`src/rtl/uart_ev_pkg.sv`:
```
// Shared types and constants for the UART event path.
// Contents:
//   TS_W / ID_W   default timestamp and event-id widths
//   ev_t          packed event record {id, start_ts, end_ts, delta}
//   LINE_BYTES    bytes per formatted output line from the packer
//   COMMA/NEWLINE separator bytes shared with the packer
//   rr_next()     round-robin pointer increment with wrap
package uart_ev_pkg;

  localparam int TS_W = 64;
  localparam int ID_W = 16;

  typedef struct packed {
    logic [ID_W-1:0] id;
    logic [TS_W-1:0] start_ts;
    logic [TS_W-1:0] end_ts;
    logic [TS_W-1:0] delta;
  } ev_t;

  localparam int       LINE_BYTES = 56;
  localparam bit [7:0] COMMA      = 8'h2C;
  localparam bit [7:0] NEWLINE    = 8'h0A;

  function automatic int unsigned rr_next(input int unsigned idx, input int unsigned n);
    return (idx + 1 >= n) ? 0 : idx + 1;
  endfunction

endpackage

```
`src/rtl/uart_ev_arbiter_rr.sv`:
```
// rr_arbiter: combinational round-robin grant.
// Ports:
//   req  in  N    request vector
//   ptr  in  PW   highest-priority index for this cycle
//   gnt  out N    one-hot grant (zero when no request)
//   idx  out PW   index of the granted request
//   any  out 1    at least one request present
module rr_arbiter
  import uart_ev_pkg::*;
#(
  parameter int N  = 4,
  parameter int PW = (N > 1) ? $clog2(N) : 1
) (
  input  logic [N-1:0]  req,
  input  logic [PW-1:0] ptr,
  output logic [N-1:0]  gnt,
  output logic [PW-1:0] idx,
  output logic          any
);

  int unsigned c;

  // Scan ptr, ptr+1, ... mod N and take the first requester.
  always_comb begin
    gnt = '0;
    idx = '0;
    any = 1'b0;
    c   = 0;
    for (int unsigned i = 0; i < N; i++) begin
      c = (int'(ptr) + i) % N;
      if (!any && req[c]) begin
        any    = 1'b1;
        gnt[c] = 1'b1;
        idx    = PW'(c);
      end
    end
  end

endmodule

```
`src/rtl/uart_ev_arbiter.sv`:
```
// uart_ev_arbiter: merges N_CH timestamper event streams onto the single
// ev_valid/ev_ready port of the UART event packer with work-conserving
// round-robin arbitration and a single registered output slot.
// Ports:
//   clk, rst                   clock, synchronous active-high reset
//   in_valid/in_ready [N_CH]   per-channel handshake (at most one ready)
//   in_id/in_start/in_end/in_delta  packed per-channel event fields
//   ev_valid/ev_ready          slot full / slot consumed by packer
//   ev_id/ev_start/ev_end/ev_delta  registered event fields
//   ev_ch                      source channel of the held event
//   ev_cnt [N_CH*32]           per-channel saturating accept counters,
//                              present only with UART_EV_ARB_STATS_EN
module uart_ev_arbiter
  import uart_ev_pkg::*;
#(
  parameter int N_CH = 4,
  parameter int TS_W = 64,
  parameter int ID_W = 16,
  localparam int CH_W = (N_CH > 1) ? $clog2(N_CH) : 1
) (
  input  logic                 clk,
  input  logic                 rst,
  input  logic [N_CH-1:0]      in_valid,
  output logic [N_CH-1:0]      in_ready,
  input  logic [N_CH*ID_W-1:0] in_id,
  input  logic [N_CH*TS_W-1:0] in_start,
  input  logic [N_CH*TS_W-1:0] in_end,
  input  logic [N_CH*TS_W-1:0] in_delta,
  output logic                 ev_valid,
  input  logic                 ev_ready,
  output logic [ID_W-1:0]      ev_id,
  output logic [TS_W-1:0]      ev_start,
  output logic [TS_W-1:0]      ev_end,
  output logic [TS_W-1:0]      ev_delta,
  output logic [CH_W-1:0]      ev_ch
`ifdef UART_EV_ARB_STATS_EN
  ,
  output logic [N_CH*32-1:0]   ev_cnt
`endif
);

  logic [CH_W-1:0] rr_ptr;
  logic [N_CH-1:0] gnt;
  logic [CH_W-1:0] gidx;
  logic            gany;
  logic            load;
  logic            accept;

  rr_arbiter #(.N(N_CH), .PW(CH_W)) u_rr (
    .req (in_valid),
    .ptr (rr_ptr),
    .gnt (gnt),
    .idx (gidx),
    .any (gany)
  );

  // Slot can take a new event when empty or being drained this cycle.
  assign load     = !ev_valid || ev_ready;
  assign in_ready = (load && !rst) ? gnt : '0;
  assign accept   = load && gany && !rst;

  always_ff @(posedge clk) begin
    if (rst) begin
      ev_valid <= 1'b0;
      ev_id    <= '0;
      ev_start <= '0;
      ev_end   <= '0;
      ev_delta <= '0;
      ev_ch    <= '0;
      rr_ptr   <= '0;
    end else if (accept) begin
      ev_valid <= 1'b1;
      ev_id    <= in_id[int'(gidx)*ID_W +: ID_W];
      ev_start <= in_start[int'(gidx)*TS_W +: TS_W];
      ev_end   <= in_end[int'(gidx)*TS_W +: TS_W];
      ev_delta <= in_delta[int'(gidx)*TS_W +: TS_W];
      ev_ch    <= gidx;
      rr_ptr   <= CH_W'(rr_next(int'(gidx), N_CH));
    end else if (ev_ready) begin
      ev_valid <= 1'b0;
    end
  end

`ifdef UART_EV_ARB_STATS_EN
  logic [31:0] cnt_q [N_CH];

  always_ff @(posedge clk) begin
    for (int unsigned c = 0; c < N_CH; c++) begin
      if (rst) begin
        cnt_q[c] <= '0;
      end else if (accept && int'(gidx) == c && cnt_q[c] != '1) begin
        cnt_q[c] <= cnt_q[c] + 32'd1;
      end
    end
  end

  always_comb begin
    ev_cnt = '0;
    for (int unsigned c = 0; c < N_CH; c++) begin
      ev_cnt[c*32 +: 32] = cnt_q[c];
    end
  end
`endif

endmodule
```
`config.mk`:
```
export PLATFORM = asap7
export DESIGN_NAME = uart_ev_arbiter
export DESIGN_NICKNAME = d
export VERILOG_FILES = /design/src/rtl/uart_ev_pkg.sv /design/src/rtl/uart_ev_arbiter_rr.sv /design/src/rtl/uart_ev_arbiter.sv
export SDC_FILE = /design/constraint.sdc
export NUM_CORES = 1
export LEC_CHECK = 0
export ABC_AREA = 1
export CORE_AREA = 0.8 0.8 34.9 35.1
export CORNER = BC
export DETAILED_ROUTE_END_ITERATION = 16
export DIE_AREA = 0 0 35.7 35.9
export DONT_BUFFER_PORTS = 1
export PLACE_DENSITY = 0.38
export SKIP_CTS_REPAIR_TIMING = 1
export SYNTH_ARGS = -nofsm -noshare
export SYNTH_HDL_FRONTEND = slang
export SYNTH_SLANG_ARGS = --single-unit
```
`constraint.sdc`:
```
# times in ps, capacitances in fF
create_clock -name clk -period 330 [get_ports clk]
set_input_delay 0 -clock clk [delete_from_list [all_inputs] [get_ports clk]]
set_output_delay 0 -clock clk [all_outputs]
set_load 2 [all_outputs]
```
`asap7_excerpts/config.mk`:
```
# Excerpt of asap7/config.mk
# The design's config.mk overrides what is set with ?=.
export DONT_USE_CELLS          = *x1p*_ASAP7* *xp*_ASAP7*
export DONT_USE_CELLS          += SDF* ICG*
export PLACE_DENSITY ?= 0.60
export MIN_ROUTING_LAYER       ?= M2
export MIN_CLK_ROUTING_LAYER   ?= M4
export MAX_ROUTING_LAYER       ?= M7
```
`asap7_excerpts/tech.lef`:
```
# Excerpt of asap7/lef/asap7_tech_1x_201209.lef
LAYER M2
  TYPE ROUTING ;
  DIRECTION HORIZONTAL ;
  WIDTH 0.018 ;
  PITCH 0.045 0.036 ;
END M2
LAYER M3
  TYPE ROUTING ;
  DIRECTION VERTICAL ;
  PITCH 0.036 ;
  WIDTH 0.018 ;
END M3
LAYER M4
  TYPE ROUTING ;
  DIRECTION HORIZONTAL ;
  PITCH 0.048 ;
  WIDTH 0.024 ;
END M4
LAYER M5
  TYPE ROUTING ;
  DIRECTION VERTICAL ;
  PITCH 0.048 ;
  WIDTH 0.024 ;
END M5
LAYER M6
  TYPE ROUTING ;
  DIRECTION HORIZONTAL ;
  PITCH 0.064 ;
  WIDTH 0.032 ;
END M6
LAYER M7
  TYPE ROUTING ;
  DIRECTION VERTICAL ;
  PITCH 0.064 ;
  WIDTH 0.032 ;
  TYPE ROUTING ;
  DIRECTION VERTICAL ;
END M7
# Excerpt of asap7/lef/asap7sc7p5t_28_R_1x_220121a.lef
SITE asap7sc7p5t
  CLASS CORE ;
  SIZE 0.054 BY 0.270 ;
END asap7sc7p5t
```
`asap7_excerpts/setRC.tcl`:
```
# Excerpt of asap7/setRC.tcl
# Resistance in kohm and capacitance in fF, per um of wire. Final timing uses extracted values instead.
set_layer_rc -layer M2 -resistance 4.62311E-02 -capacitance 1.84542E-01
set_layer_rc -layer M3 -resistance 3.63251E-02 -capacitance 1.53955E-01
set_layer_rc -layer M4 -resistance 2.03083E-02 -capacitance 1.89434E-01
set_layer_rc -layer M5 -resistance 1.93005E-02 -capacitance 1.71593E-01
set_layer_rc -layer M6 -resistance 1.18619E-02 -capacitance 1.76146E-01
set_layer_rc -layer M7 -resistance 1.25311E-02 -capacitance 1.47030E-01
set_wire_rc -signal -resistance 3.23151E-02 -capacitance 1.73323E-01
set_wire_rc -clock -resistance 5.13971E-02 -capacitance 1.44549E-01
```
`asap7_excerpts/cells.lib`:
```
/* Excerpt of the cell library that the flow read, with its values unchanged. Cells: for some kinds
   of gate, the type with the most total area after synthesis (run 1). Some cells of the worst setup
   path after synthesis (run 1) are included. Some of that path's arcs have their delay table, in
   full. Units and nominal conditions, the same in each file, are given once. Other cells,
   attributes and tables are omitted. */
/* asap7/lib/NLDM/asap7sc7p5t_AO_RVT_FF_nldm_211120.lib.gz */
library (asap7sc7p5t_AO_RVT_FF_nldm_211120) {
  delay_model : table_lookup;
  capacitive_load_unit (1,ff);
  leakage_power_unit : "1pW";
  time_unit : "1ps";
  voltage_unit : "1V";
  nom_temperature : 0;
  nom_voltage : 0.77;
  operating_conditions (PVT_0P77V_0C) {
    process : 1;
    temperature : 0;
    voltage : 0.77;
  }
  cell (AOI21x1_ASAP7_75t_R) {
    area : 0.11664;
    leakage_power () {
      value : 80.7926;
    }
    pin (Y) {
      direction : output;
      function : "(!A1 * !B) + (!A2 * !B)";
    }
    pin (A1) {
      direction : input;
      capacitance : 1.23979;
    }
    pin (A2) {
      direction : input;
      capacitance : 1.08977;
    }
    pin (B) {
      direction : input;
      capacitance : 1.24162;
    }
  }
}
/* asap7/lib/NLDM/asap7sc7p5t_INVBUF_RVT_FF_nldm_220122.lib.gz */
library (asap7sc7p5t_INVBUF_RVT_FF_nldm_211120) {
  lu_table_template (delay_template_7x7_x1) {
    variable_1 : input_net_transition;
    variable_2 : total_output_net_capacitance;
  }
  cell (BUFx4f_ASAP7_75t_R) {
    area : 0.11664;
    pin (Y) {
      direction : output;
      function : "A";
      timing () {
        related_pin : "A";
        timing_sense : positive_unate;
        timing_type : combinational;
        cell_fall (delay_template_7x7_x1) {
          index_1 ("5, 10, 20, 40, 80, 160, 320");
          index_2 ("2.88, 5.76, 11.52, 23.04, 46.08, 92.16, 184.32");
          values ( \
            "12.8191, 15.0062, 18.7808, 25.7411, 39.3084, 66.2967, 120.204", \
            "14.5053, 16.6978, 20.4654, 27.4395, 41.0018, 67.9863, 121.897", \
            "17.5658, 19.7144, 23.497, 30.4303, 44.0261, 70.997, 124.906", \
            "22.1217, 24.4244, 28.3201, 35.3996, 48.9658, 75.9369, 129.852", \
            "28.497, 30.9928, 35.071, 42.2038, 55.8164, 82.6524, 136.587", \
            "37.385, 40.1285, 44.4614, 51.7337, 65.3104, 92.2917, 146.166", \
            "50.1911, 53.2921, 58.1079, 65.806, 79.5884, 106.472, 160.174" \
          );
        }
      }
    }
    pin (A) {
      direction : input;
      capacitance : 1.08995;
    }
  }
}
/* asap7/lib/NLDM/asap7sc7p5t_SIMPLE_RVT_FF_nldm_211120.lib.gz */
library (asap7sc7p5t_SIMPLE_RVT_FF_nldm_250407) {
  lu_table_template (delay_template_7x7) {
    variable_1 : input_net_transition;
    variable_2 : total_output_net_capacitance;
  }
  cell (NAND2x1_ASAP7_75t_R) {
    area : 0.08748;
    cell_leakage_power : 73.0228;
    leakage_power () {
      value : 73.0228;
    }
    pin (Y) {
      direction : output;
      function : "(!A) + (!B)";
      timing () {
        related_pin : "A";
        timing_sense : negative_unate;
        timing_type : combinational;
        cell_fall (delay_template_7x7) {
          index_1 ("5, 10, 20, 40, 80, 160, 320");
          index_2 ("0.72, 1.44, 2.88, 5.76, 11.52, 23.04, 46.08");
          values ( \
            "5.66927, 7.16922, 10.1039, 15.9125, 27.5107, 50.6501, 96.9405", \
            "6.52672, 8.19198, 11.166, 17.006, 28.6087, 51.7564, 98.1068", \
            "7.63134, 9.55224, 12.9468, 19.0134, 30.6546, 53.8143, 100.117", \
            "8.94421, 11.3913, 15.4823, 22.4075, 34.6387, 57.8623, 104.193", \
            "9.953, 13.2663, 18.6856, 27.2252, 41.2865, 65.868, 112.31", \
            "9.6086, 14.2916, 21.6946, 33.1222, 50.7565, 79.1378, 128.274", \
            "6.20106, 12.6839, 22.9249, 38.5928, 61.92, 97.5273, 154.559" \
          );
        }
      }
    }
    pin (A) {
      direction : input;
      capacitance : 1.07898;
    }
    pin (B) {
      direction : input;
      capacitance : 1.08055;
    }
  }
  cell (NOR2x1_ASAP7_75t_R) {
    area : 0.08748;
    cell_leakage_power : 45.8729;
    leakage_power () {
      value : 45.8729;
    }
    pin (Y) {
      direction : output;
      function : "(!A * !B)";
    }
    pin (A) {
      direction : input;
      capacitance : 1.08944;
    }
    pin (B) {
      direction : input;
      capacitance : 1.10419;
    }
  }
}
/* asap7/lib/NLDM/asap7sc7p5t_SEQ_RVT_FF_nldm_220123.lib */
library (asap7sc7p5t_SEQ_RVT_FF_nldm_220123) {
  lu_table_template (delay_template_7x7) {
    variable_1 : input_net_transition;
    variable_2 : total_output_net_capacitance;
  }
  cell (DFFHQNx1_ASAP7_75t_R) {
    area : 0.2916;
    leakage_power () {
      value : 150.698;
    }
    pin (QN) {
      direction : output;
      function : "IQN";
      timing () {
        related_pin : "CLK";
        timing_sense : non_unate;
        timing_type : rising_edge;
        cell_rise (delay_template_7x7) {
          index_1 ("5, 10, 20, 40, 80, 160, 320");
          index_2 ("0.72, 1.44, 2.88, 5.76, 11.52, 23.04, 46.08");
          values ( \
            "33.7549, 37.0862, 42.5329, 51.6495, 67.6078, 98.0141, 158.312", \
            "35.3278, 38.6193, 44.0722, 53.2093, 69.1807, 99.5755, 159.863", \
            "37.8917, 41.225, 46.6707, 55.7888, 71.7458, 102.15, 162.447", \
            "41.5975, 44.9369, 50.3807, 59.4977, 75.4545, 105.863, 166.15", \
            "46.4214, 49.7606, 55.2055, 64.3239, 80.2705, 110.691, 170.977", \
            "52.6827, 56.0193, 61.4665, 70.5944, 86.5556, 116.977, 177.287", \
            "60.1412, 63.481, 68.9239, 78.0464, 94.0076, 124.42, 184.711" \
          );
        }
      }
    }
    pin (CLK) {
      direction : input;
      capacitance : 0.52201;
    }
    pin (D) {
      direction : input;
      capacitance : 0.62135;
    }
    ff (IQN,IQNN) {
      clocked_on : "CLK";
      next_state : "!D";
    }
  }
}
```
After elaboration in Yosys (flattened, before gate mapping):

Index checks and enable logic that the tools add are counted.

* add/sub/neg operators: 4
* $lt $le $gt $ge: 9
* shifts and indexed selects: 4
* multiplexer cells: 32
* bitwise logic cells: 3
* reduce and logical (&&, ||, !) cells: 17

Operators by type and width (number)
* 256-bit by 9-bit indexed part select with 64-bit output: 3
* 64-bit by 7-bit indexed part select with 16-bit output: 1
* 4-bit 2-to-1 mux: 5
* 1-bit 2-to-1 mux: 14
* 2-bit by 3-bit less-than comparator with 1-bit output, second input constant: 4
* 4-bit bitwise OR: 3
* 1-bit logical AND: 10
* 2-bit 2-to-1 mux: 5
* 1-bit binary-select mux with 2-bit select: 4
* 1-bit demux with 2-bit select: 4
* 2-bit by 1-bit greater-or-equal comparator with 1-bit output, second input constant: 4
* 1-bit zero test: 5
* 2-bit adder, second input constant: 2
* 2-bit by 1-bit adder with 3-bit output, second input constant: 1
* 3-bit greater-or-equal comparator, second input constant: 1
* 2-bit by 1-bit adder with 2-bit output, second input constant: 1
* 2-bit nonzero test: 1
* 1-bit logical OR: 1

* flip-flop bits (word level): 213
* input bits: 839
* output and inout bits: 215
* word-level logic and storage cells: 76

Depth between registers and ports, before layout:

Gate-level depths: netlist (run 1).

* word-level depth: 15
* mapped depth: 16

By module:

From an unflattened synthesis (run 1), not the netlist that was laid out.

* cell total of the unflattened synthesis: 2819
* area, all modules: 298.613 sq um

Modules (own cells, without submodules)
* uart_ev_arbiter: times used 1, cells an instance 2742, area an instance 289.982 sq um, seq. area each 62.111 sq um
* rr_arbiter: times used 1, cells an instance 77, area an instance 8.631 sq um, seq. area each 0.000 sq um

Worst setup path after synthesis (run 1):

No wires, ideal clock.

* path kind: reg2reg
* start: register rr_ptr[0]
* end: register ev_delta[0]
* library setup time: 15.4 ps
* arrival: 260.2 ps
* required time: 314.6 ps
* path slack: 54.4 ps
* cell stages (with the launch flop): 17
* path through: DFFHQNx1 > BUFx4f > INVx3 > NOR2x1 > NOR2x1 > NAND2x1 > NAND2x1 > INVx1 > NOR2x1 > OAI21x1 > BUFx3 > OAI21x1 > BUFx6f > BUFx4f > NOR2x1 > NOR2x1 > AOI21x1

* word-level cells in the longest chain between the ends: 14
* elaborated cells between the ends (all ways): 28

Ends and longest elaborated chain
* start, declared: line uart_ev_arbiter.sv:42 `logic [CH_W-1:0] rr_ptr;`
* start signal, assigned: line uart_ev_arbiter.sv:78 `rr_ptr <= CH_W'(rr_next(int'(gidx), N_CH));`
* parallel branches: the longest is 14 deep, another holds 2-bit by 1-bit adder with 2-bit output
* end signal, assigned: line uart_ev_arbiter.sv:76 `ev_delta <= in_delta[int'(gidx)*TS_W +: TS_W];`
* end, declared: line uart_ev_arbiter.sv:34 `output logic [TS_W-1:0] ev_delta,`

Several ways; the timed one is not identified. The select of a mux whose other input is x is not followed.
A chain may end at the register's enable or synchronous reset.

Worst setup path in the final report (run 1):

* start: register rr_ptr[0]
* end: register ev_end[18]

* word-level cells in the longest chain between the ends: 14
* elaborated cells between the ends (all ways): 28

Ends and longest elaborated chain
* parallel branches: the longest is 14 deep, another holds 2-bit by 1-bit adder with 2-bit output
* end signal, assigned: line uart_ev_arbiter.sv:75 `ev_end <= in_end[int'(gidx)*TS_W +: TS_W];`
* end, declared: line uart_ev_arbiter.sv:33 `output logic [TS_W-1:0] ev_end,`

Several ways; the timed one is not identified. The select of a mux whose other input is x is not followed.

Cells and area after synthesis (run 1), for the excerpt's cell types:

Instances and area
* AOI21x1: number 575, area 67.068 sq um
* DFFHQNx1: number 213, area 62.111 sq um
* NOR2x1: number 435, area 38.054 sq um
* NAND2x1: number 324, area 28.344 sq um
* BUFx4f: number 11, area 1.283 sq um
* types not in the excerpt (20): number 1027, area 77.332 sq um
* total: number 2585, area 274.191 sq um

Cell delays on the worst setup path before layout (run 1):

No wires, ideal clock.

* path kind: reg2reg
* launch clock arrival: 0.0 ps

Arc by arc
* DFFHQNx1: arc CLK -> QN, edge in and out rise -> rise, input slew 0.0 ps, fanout 1, load 1.09 fF, cell delay 33.9 ps, output arrival 33.9 ps
* BUFx4f: arc A -> Y, edge in and out rise -> rise, input slew 15.1 ps, fanout 6, load 7.28 fF, cell delay 18.6 ps, output arrival 52.5 ps
* INVx3: arc A -> Y, edge in and out rise -> fall, input slew 14.1 ps, fanout 8, load 8.74 fF, cell delay 12.5 ps, output arrival 65.0 ps
* NOR2x1: arc B -> Y, edge in and out fall -> rise, input slew 17.3 ps, fanout 2, load 2.18 fF, cell delay 13.4 ps, output arrival 78.5 ps
* NOR2x1: arc B -> Y, edge in and out rise -> fall, input slew 18.2 ps, fanout 2, load 2.18 fF, cell delay 13.1 ps, output arrival 91.6 ps
* NAND2x1: arc B -> Y, edge in and out fall -> rise, input slew 17.0 ps, fanout 3, load 3.00 fF, cell delay 16.6 ps, output arrival 108.1 ps
* NAND2x1: arc A -> Y, edge in and out rise -> fall, input slew 24.3 ps, fanout 2, load 1.73 fF, cell delay 10.7 ps, output arrival 118.8 ps
* INVx1: arc A -> Y, edge in and out fall -> rise, input slew 12.9 ps, fanout 2, load 2.13 fF, cell delay 11.5 ps, output arrival 130.3 ps
* NOR2x1: arc A -> Y, edge in and out rise -> fall, input slew 15.8 ps, fanout 2, load 1.70 fF, cell delay 12.5 ps, output arrival 142.8 ps
* OAI21x1: arc A2 -> Y, edge in and out fall -> rise, input slew 14.5 ps, fanout 1, load 0.69 fF, cell delay 9.5 ps, output arrival 152.4 ps
* BUFx3: arc A -> Y, edge in and out rise -> rise, input slew 11.8 ps, fanout 9, load 7.01 fF, cell delay 19.3 ps, output arrival 171.7 ps
* OAI21x1: arc B -> Y, edge in and out rise -> fall, input slew 17.1 ps, fanout 6, load 4.21 fF, cell delay 17.1 ps, output arrival 188.8 ps
* BUFx6f: arc A -> Y, edge in and out fall -> fall, input slew 24.5 ps, fanout 10, load 11.13 fF, cell delay 21.7 ps, output arrival 210.5 ps
* BUFx4f: arc A -> Y, edge in and out fall -> fall, input slew 13.3 ps, fanout 10, load 11.02 fF, cell delay 21.1 ps, output arrival 231.6 ps
* NOR2x1: arc B -> Y, edge in and out fall -> rise, input slew 17.0 ps, fanout 1, load 1.05 fF, cell delay 9.8 ps, output arrival 241.4 ps
* NOR2x1: arc A -> Y, edge in and out rise -> fall, input slew 12.6 ps, fanout 1, load 1.09 fF, cell delay 10.1 ps, output arrival 251.5 ps
* AOI21x1: arc A2 -> Y, edge in and out fall -> rise, input slew 11.1 ps, fanout 1, load 0.62 fF, cell delay 8.7 ps, output arrival 260.2 ps

* arrival: 260.2 ps
* required time: 314.6 ps
* path slack: 54.4 ps

==> impl_summary.md, run 1 <==
Timing
The total count of hold-check failures in the final report came to 209. The slew of the pin with the lowest slew margin is 252 ps. Final hold analysis gives a worst-case slack of -66.3 ps. The count of final setup violators is 0. The normalized max-slew margin is 21.2%.

After layout, the worst path uses 98.1% of the clock period. Setup repair after global routing could not meet its margin everywhere. The setup clock skew after layout is 3.91 ps. The setup TNS is 0 ps. The final critical path time including I/O delays and setup is 324 ps. The max-slew violation count was 0. The maximum clock rate is 3090 MHz.

Detailed routing
The total iterations of the first detailed-routing run is 4. The average via count per standard cell is 6.95. In this run the remaining antenna-violating nets after routing total 0. After the first detailed-routing iteration, the DRC count stood at 260. The routed length per instance is 2.97 um. The final routed DRC violation total is 0.

After detailed routing, the total wire length is 10.3 mm. The total number of vias is 24000.

Outcome
The run finished, with violations left. The final reports fail on hold timing.

Finish
In the final layout, the multi-input gates occupy 181 um2. The post-route netlist has 36.8% of its cells at a drive strength greater than 1. Compared with the post-synthesis result, the final layout area differs by 22.7%. The finished layout cell area is 336 um2. The final net count is 3969.

The register area is 62.1 um2. The library cells used most frequently in the layout, excluding fill and tap cells, are 580 x BUFx2, 575 x AOI21x1, 430 x NOR2x1. The post-route non-filler standard cell count is 3457. The final cell utilization of the core is 28.8%. The library cell used most frequently in the layout, excluding fill and tap cells, is BUFx2.

0 antenna diodes ended up in the layout. The number of fill cells is 5596.

Yosys
Counting distinct cell types in the post-synthesis netlist gives 25. By area, the combinational part of the netlist is dominated by compound AO/OA/AOI/OAI gates. The xor/xnor cell area share of the yosys netlist is 0.175%. The number of warnings printed during yosys synthesis is 1. In the synthesized netlist, the number of instances is 2585. The post-synthesis instance area is 274 um2. The post-synthesis average cell area is 0.106 um2. Counting flops and latches in the post-synthesis netlist gives 213. Of the synthesized area, sequential elements account for 22.7%. The complex-gate fraction of the synthesized area is 35.4%. The share of synthesized cell area in and, or, nand and nor gates is 30.3%.

The synthesized netlist devotes 0% of its cell area to adder and majority cells. The net count after synthesis is 3424.

Clocking
In this run the number of H-tree levels came out at 1. The clock tree root driver cell is BUFx8. The clock tree from TritonCTS is built. Clock-pin slew was measured on the worst setup and hold paths at 12 ps.

For the worst-skew pair, the clock arrives at the later sink with an insertion delay of 66 ps. The clock drives 213 sinks. The clock buffer count from CTS is 16.

The largest buffer count on any clock path is 3.

Hold path
The worst hold path terminates at rr_ptr[0]. The startpoint identified for the worst hold timing path is rst. The hold-critical path depth is 1. The path type of the worst min-delay path is input pin to flip-flop.

Floorplanning
From bottom edge to top edge, the die measures 35.9 um. During I/O placement, the number of pins put on the boundary was 1054. The effective utilization at floorplan is 23.5%. Row generation in the floorplan step produced 127 rows. The die boundary width is 35.7 um. The area of the core is 1170 um2. The total die area is 1280 um2.

GRT
The global-route wire length before repair is 13.6 mm. For this run, the total global-route usage over all layers was measured as 8.91%. The M4 global-route usage is 5.41%. The via count of the first global-routing pass is 20800. For this run, global-route usage on M2 was measured as 18.1%. The maximum number of pins on one net before global-route repair is 212. M2 is the most crowded layer.

The global-route M3 utilization is 15.6%. Summed over all layers, the global routing overflow is 0.

Critical path
The nature of the critical path startpoint is a flip-flop. Data on the critical path arrives at its endpoint at 384 ps. The critical path data required time is 390 ps.

The number of cells on the worst reg-to-reg path is 14. Of all nets on the critical path, the largest fanout is 32. The endpoint of the most critical register-to-register path is ev_end[18].

STA classifies the critical path endpoint as a flip-flop. The startpoint-to-endpoint class of the critical path is flip-flop to flip-flop. The beginning of the worst register-to-register path is rr_ptr[0].

The minimum setup slack among reg-to-reg paths is 6 ps.

Power and ir drop
Across the VDD grid, the largest voltage drop is 7.52 mV. The power density normalized to cell area is 34400 nW/um2. For this design the static power due to leakage is 0.194 uW. The overall power consumption is 11600 uW.

Placed design
After legalization and detailed placement, the total HPWL measured 8.26 mm. The number of placed instances, taps included, is 2819. Routability-driven placement finished with a final weighted congestion of 0.633.

The number of port buffers is 0. The cell area after placement is 283 um2.

Run
Across the run, the number of max-cap violations was 0.
==> cells by family (layout without fill, tap and decap cells) <==
kind of cell,Yosys count,count (layout)
flops,213,213
simple gates,946,946
buf+inv,564,1118
compound gates,859,859
xor+xnor,3,3
==> per-stage QoR <==
step | hold slack [ps] | worst slack, ps
floorplan | 4.53 | 54.4
global placement | 4.91 | 11.7
detailed placement | 5.18 | 9.40
CTS | -81.2 | -52.8
global route | -74.8 | -12.0
finish | -66.3 | 6.41
==> where the power goes <==
part           switching [uW]  total [uW]  internal, uW
combinational            5290        8450          3160
sequential                305        2190          1880
clock                     413         937           524
==> area by class of cell <==
type | instances | area share [%]
clock buffers | 24 | 1.84
clock inverters | 3 | 0.0867
inverters | 372 | 4.85
multi-input cells | 1808 | 53.9
flip-flops and latches | 213 | 18.5
well taps | 318 | 2.76
repair buffers | 719 | 18.1
==> cell usage after synthesis <==
library cell | n | area, um2
NAND3x1 | 1 | 0.160
NOR2x1 | 435 | 38.1
AO21x1 | 3 | 0.262
OAI21x1 | 68 | 7.93
INVx1 | 371 | 16.2
NOR2x2 | 3 | 0.437
OR2x2 | 58 | 5.07
NOR3x1 | 1 | 0.160
XNOR2x2 | 1 | 0.160
BUFx2 | 146 | 10.6
BUFx4f | 11 | 1.28
INVx3 | 1 | 0.0729
OA21x2 | 212 | 21.6
NAND2x2 | 1 | 0.146
XOR2x2 | 2 | 0.321
NAND2x1 | 324 | 28.3
BUFx6f | 2 | 0.292
AND2x2 | 119 | 10.4
AO32x1 | 1 | 0.117
AND4x1 | 1 | 0.102
AOI21x1 | 575 | 67.1
DFFHQNx1 | 213 | 62.1
AND3x1 | 3 | 0.262
BUFx4 | 2 | 0.204
BUFx3 | 31 | 2.71
==> state kept, by name, indices dropped and copies added (netlist names) <==
| signal | count |
|---|---|
| ev_delta | 64 |
| ev_end | 64 |
| ev_start | 64 |
| ev_id | 16 |
| ev_ch | 2 |
| rr_ptr | 2 |
| ev_valid | 1 |
==> per-layer routing <==
| layer | share of wire (%) | wire [um] |
|---|---|---|
| M2 | 36 | 3720 |
| M3 | 43 | 4440 |
| M4 | 12 | 1270 |
| M5 | 8.0 | 824 |
| M6 | 0 | 0 |
| M7 | 0 | 0 |
==> worst max-delay path, cell delays in order, from the launching register on <==
cell	delay, ps
DFFHQNx1	48
BUFx6f	22
XOR2x2	34
NOR2x2	16
OAI21x1	14
BUFx3	15
OAI21x1	7
NOR2x1	15
BUFx6f	16
NAND2x2	7
BUFx6f	16
BUFx6f	27
AOI21x1	25
NOR2x1	12
AOI21x1	9
==> worst max-delay path by stage <==
stage,start,endpoint,slack (ps),depth (start not counted)
5_1_grt,rr_ptr[0],in_ready[3],-12,13
4_1_cts,rr_ptr[0],in_ready[3],-53,12
2_1_floorplan,rr_ptr[0],ev_delta[0],54,16
6_report,rr_ptr[0],ev_end[18],6,14
3_3_place_gp,rr_ptr[0],ev_start[9],12,13
3_5_place_dp,rr_ptr[0],ev_start[9],9,13
Note: power is estimated with default switching activity, not from simulation.
==> run 2, diff against run 1 <==
--- a/config.mk
+++ b/config.mk
@@ -6,10 +6,10 @@
 export NUM_CORES = 1
 export LEC_CHECK = 0
 export ABC_AREA = 1
-export CORE_AREA = 0.8 0.8 34.9 35.1
+export CORE_AREA = 0.8 0.8 34.8 35
 export CORNER = BC
 export DETAILED_ROUTE_END_ITERATION = 16
-export DIE_AREA = 0 0 35.7 35.9
+export DIE_AREA = 0 0 35.6 35.8
 export DONT_BUFFER_PORTS = 1
 export PLACE_DENSITY = 0.38
 export SKIP_CTS_REPAIR_TIMING = 1
==> run 2 against run 1 <==
Effect of this change:
- the run still ends with hold timing unresolved
- largest power group unchanged
- final cell count decreased by 0.40%
- sequential power about the same
- first-iteration DRC count decreased by 20%
- die area decreased by 0.56%
- routed wire length increased by 1.5%
- critical path type unchanged
- largest cell class unchanged
- total power decreased by 1.4%
- global-route usage increased by 0.30 points
==> impl_summary.md, run 2 (synthesis gave the netlist of run 1 again) <==
Floorplanning
The total die area came to 1270 um2 (-0.56%). The effective utilization at floorplan is 23.7% (+0.26 points). The die boundary width is 35.6 um (-0.28%). The die height is 35.8 um (-0.28%).

The area of the core was 1160 um2 (-1.1%). The floorplan row count is 126 (-0.79%). The I/O pin total is 1054 (unchanged).

GRT
The maximum number of pins on one net before global-route repair is 212 (unchanged). The via count of the first global-routing pass was 20800 (-0.048%). The global-route wire length before repair came to 14.0 mm (+2.4%).

The global-route usage over all layers is 9.21% (+0.30 points). The sum of overflow across all layers after global routing is 0 (unchanged).

Timing
The count of final setup violators came to 0 (unchanged). The normalized max-slew margin is 2.00% (-19 points). The final critical path time including I/O delays and setup is 328 ps (+4.87 ps).

The max-slew violation count came to 0 (unchanged). The slew of the pin with the lowest slew margin is 314 ps (+61.5 ps). The final cycle utilization of the critical path came to 99.5% (+1.5 points). The setup clock skew after layout came to 3.48 ps (-0.429 ps). The total count of hold-check failures in the final report was 208 (-0.48%). The final-layout worst hold slack came to -57.2 ps (+9.11 ps).

The maximum clock rate came to 3040 MHz (-1.5%). Setup repair after global routing could not meet its margin everywhere.

Finish
The largest registers in the layout are ev_delta (64), ev_end (64), ev_start (64). The post-route non-filler standard cell count is 3443 (-0.40%). Leaving out fill and tap cells, the most frequent cell in the layout is BUFx2. The final net count is 3956 (-0.33%). The finished layout cell area is 333 um2 (-0.91%). The share of final-layout standard cells stronger than drive strength 1 is 36.6% (-0.27 points). The number of fill cells is 5549 (-0.84%).

The multi-input logic area is 181 um2 (about the same). The register area is 62.1 um2 (about the same). The library cells used most frequently in the layout, excluding fill and tap cells, are 576 x BUFx2, 575 x AOI21x1, 430 x NOR2x1. Compared with the post-synthesis result, the final layout area differs by 21.6%. The antenna diode instance count is 0 (unchanged).

Placed design
The post-placement cell count was 2814 (-0.18%). The final weighted congestion in routability-driven placement came to 0.640 (+1.1%). The cell area after placement came to 280 um2 (-0.90%).

The number of port buffers was 0 (unchanged). The estimated wirelength of the detail-placed design was 8.37 mm (+1.3%).

Clocking
The clock insertion delay at the later pin of the skew report is 67 ps (about the same). The clock buffer count from CTS is 16 (unchanged). TritonCTS built the clock tree. The largest buffer count on any clock path is 3 (unchanged). The level count of the clock H-tree is 1 (unchanged).

The clock transition at the registers of the reported paths is 16 ps (+3 ps). The clock tree root driver cell is BUFx8. The number of clock sinks seen by CTS is 213 (unchanged).

Power and ir drop
The reported net switching power is 5970 uW (-0.58%). The reported leakage power is 0.191 uW (-1.7%). The power density normalized to cell area is 34200 nW/um2 (-0.46%).

The share of total power in sequential cells is 19.2% (+0.3 points). The relative contribution of the clock network to total power is 8.5% (+0.4 points). The internal power is 5440 uW (-2.2%).

The switching power as a share of total power is 52.3% (+0.42 points). The overall power consumption is 11400 uW (-1.4%). The part of the power in combinational logic is 72.3% (-0.7 points). The largest vdd supply drop is 5.82 mV (-23%).

Critical path
The critical path data required time was 390 ps (about the same). The top fanout value on the critical path is 26 (-19%). The worst setup path is launched from a flip-flop. The data arrival at the endpoint of the critical path was 388 ps (+4 ps).

The worst setup path is captured at a flip-flop. The critical path in this run is classified as flip-flop to flip-flop.

Detailed routing
The total number of vias is 24000 (-0.14%). The total iterations of the first detailed-routing run is 5 (+1). The total wire length is 10.4 mm (+1.5%). The final routed DRC violation total is 0 (unchanged).

The routed length per instance is 3.02 um (+1.9%). The iteration-0 DRC count of the detailed router is 208 (-20%). The number of nets still failing antenna checks after routing is 0 (unchanged). The average via count per standard cell is 6.97 (+0.27%).

Outcome
The flow ran to the end, but the final reports show violations. The final reports fail on hold timing.

Run
The max-cap check violation count was 0 (unchanged).

Hold path
The path type of the worst min-delay path is input pin to flip-flop.
run 2: changes by cell type in the layout (fill, tap and decap cells not counted), moves of 2 or more:
cell	before	now
BUFx3	77	81
BUFx16f	19	16
BUFx6f	49	37
DFFHQNx2	0	2
NAND2x1	318	320
BUFx24	6	2
NAND2x2	7	5
BUFx12	1	5
BUFx2	580	576
DFFHQNx1	213	211
run 2: per-layer routing:
metal  up-vias  routed length (um)  share of wire [%]  GRT usage [%]
M1        9131                   -                  -              -
M2       12400                3790                 36           18.8
M3        1780                4500                 43           15.9
M4         646                1280                 12           5.71
M5           6                 824                7.9           5.32
M6           8                  14               0.13          0.118
M7           -                   0                  0              0
run 2: final cells by class:
cell class | instances | share of cell area (%)
Multi-Input combinational cell | 1808 | 54.3
Clock buffer | 25 | 1.95
Timing Repair Buffer | 706 | 17.3
Sequential cell | 213 | 18.6
Clock inverter | 3 | 0.0743
Inverter | 372 | 4.89
Tap cell | 316 | 2.76
run 2: worst max-delay path: stages, from the launching register on:
cell	delay, ps
DFFHQNx2	57
BUFx3	20
XOR2x2	32
OAI21x1	18
NAND2x1	18
NOR3x1	12
NOR2x1	15
BUFx6f	16
NAND2x2	9
BUFx3	21
BUFx10	26
AOI21x1	24
NOR2x1	12
AOI21x1	9
run 2: power by group through the flow:
stage,logic (uW),registers [uW],clock network (uW)
global placement,7750,2220,0
detailed placement,7760,2220,0
floorplan,6700,2150,0
finish,8250,2190,965
global route,8670,2220,1020
CTS,7780,2190,990
run 2: metrics by stage:
| stage | setup TNS, ps | setup WS [ps] | utilization [%] |
|---|---|---|---|
| floorplan | 0 | 54.4 | - |
| global placement | -0.407 | -0.407 | 24.2 |
| detailed placement | -8.46 | -3.07 | 24.2 |
| CTS | -61.4 | -42.0 | 24.8 |
| global route | -54.7 | -9.03 | 28.9 |
| finish | 0 | 1.54 | 28.9 |
run 2: path summary, 6_finish.rpt:
path,cells past startpoint,startpoint,slack [ps],end
min,4,in_delta[184],-57,ev_delta[56]
max,13,rr_ptr[0],2,ev_start[22]
min reg2reg,2,ev_start[32],48,ev_start[32]
max reg2reg,13,rr_ptr[0],2,ev_start[22]
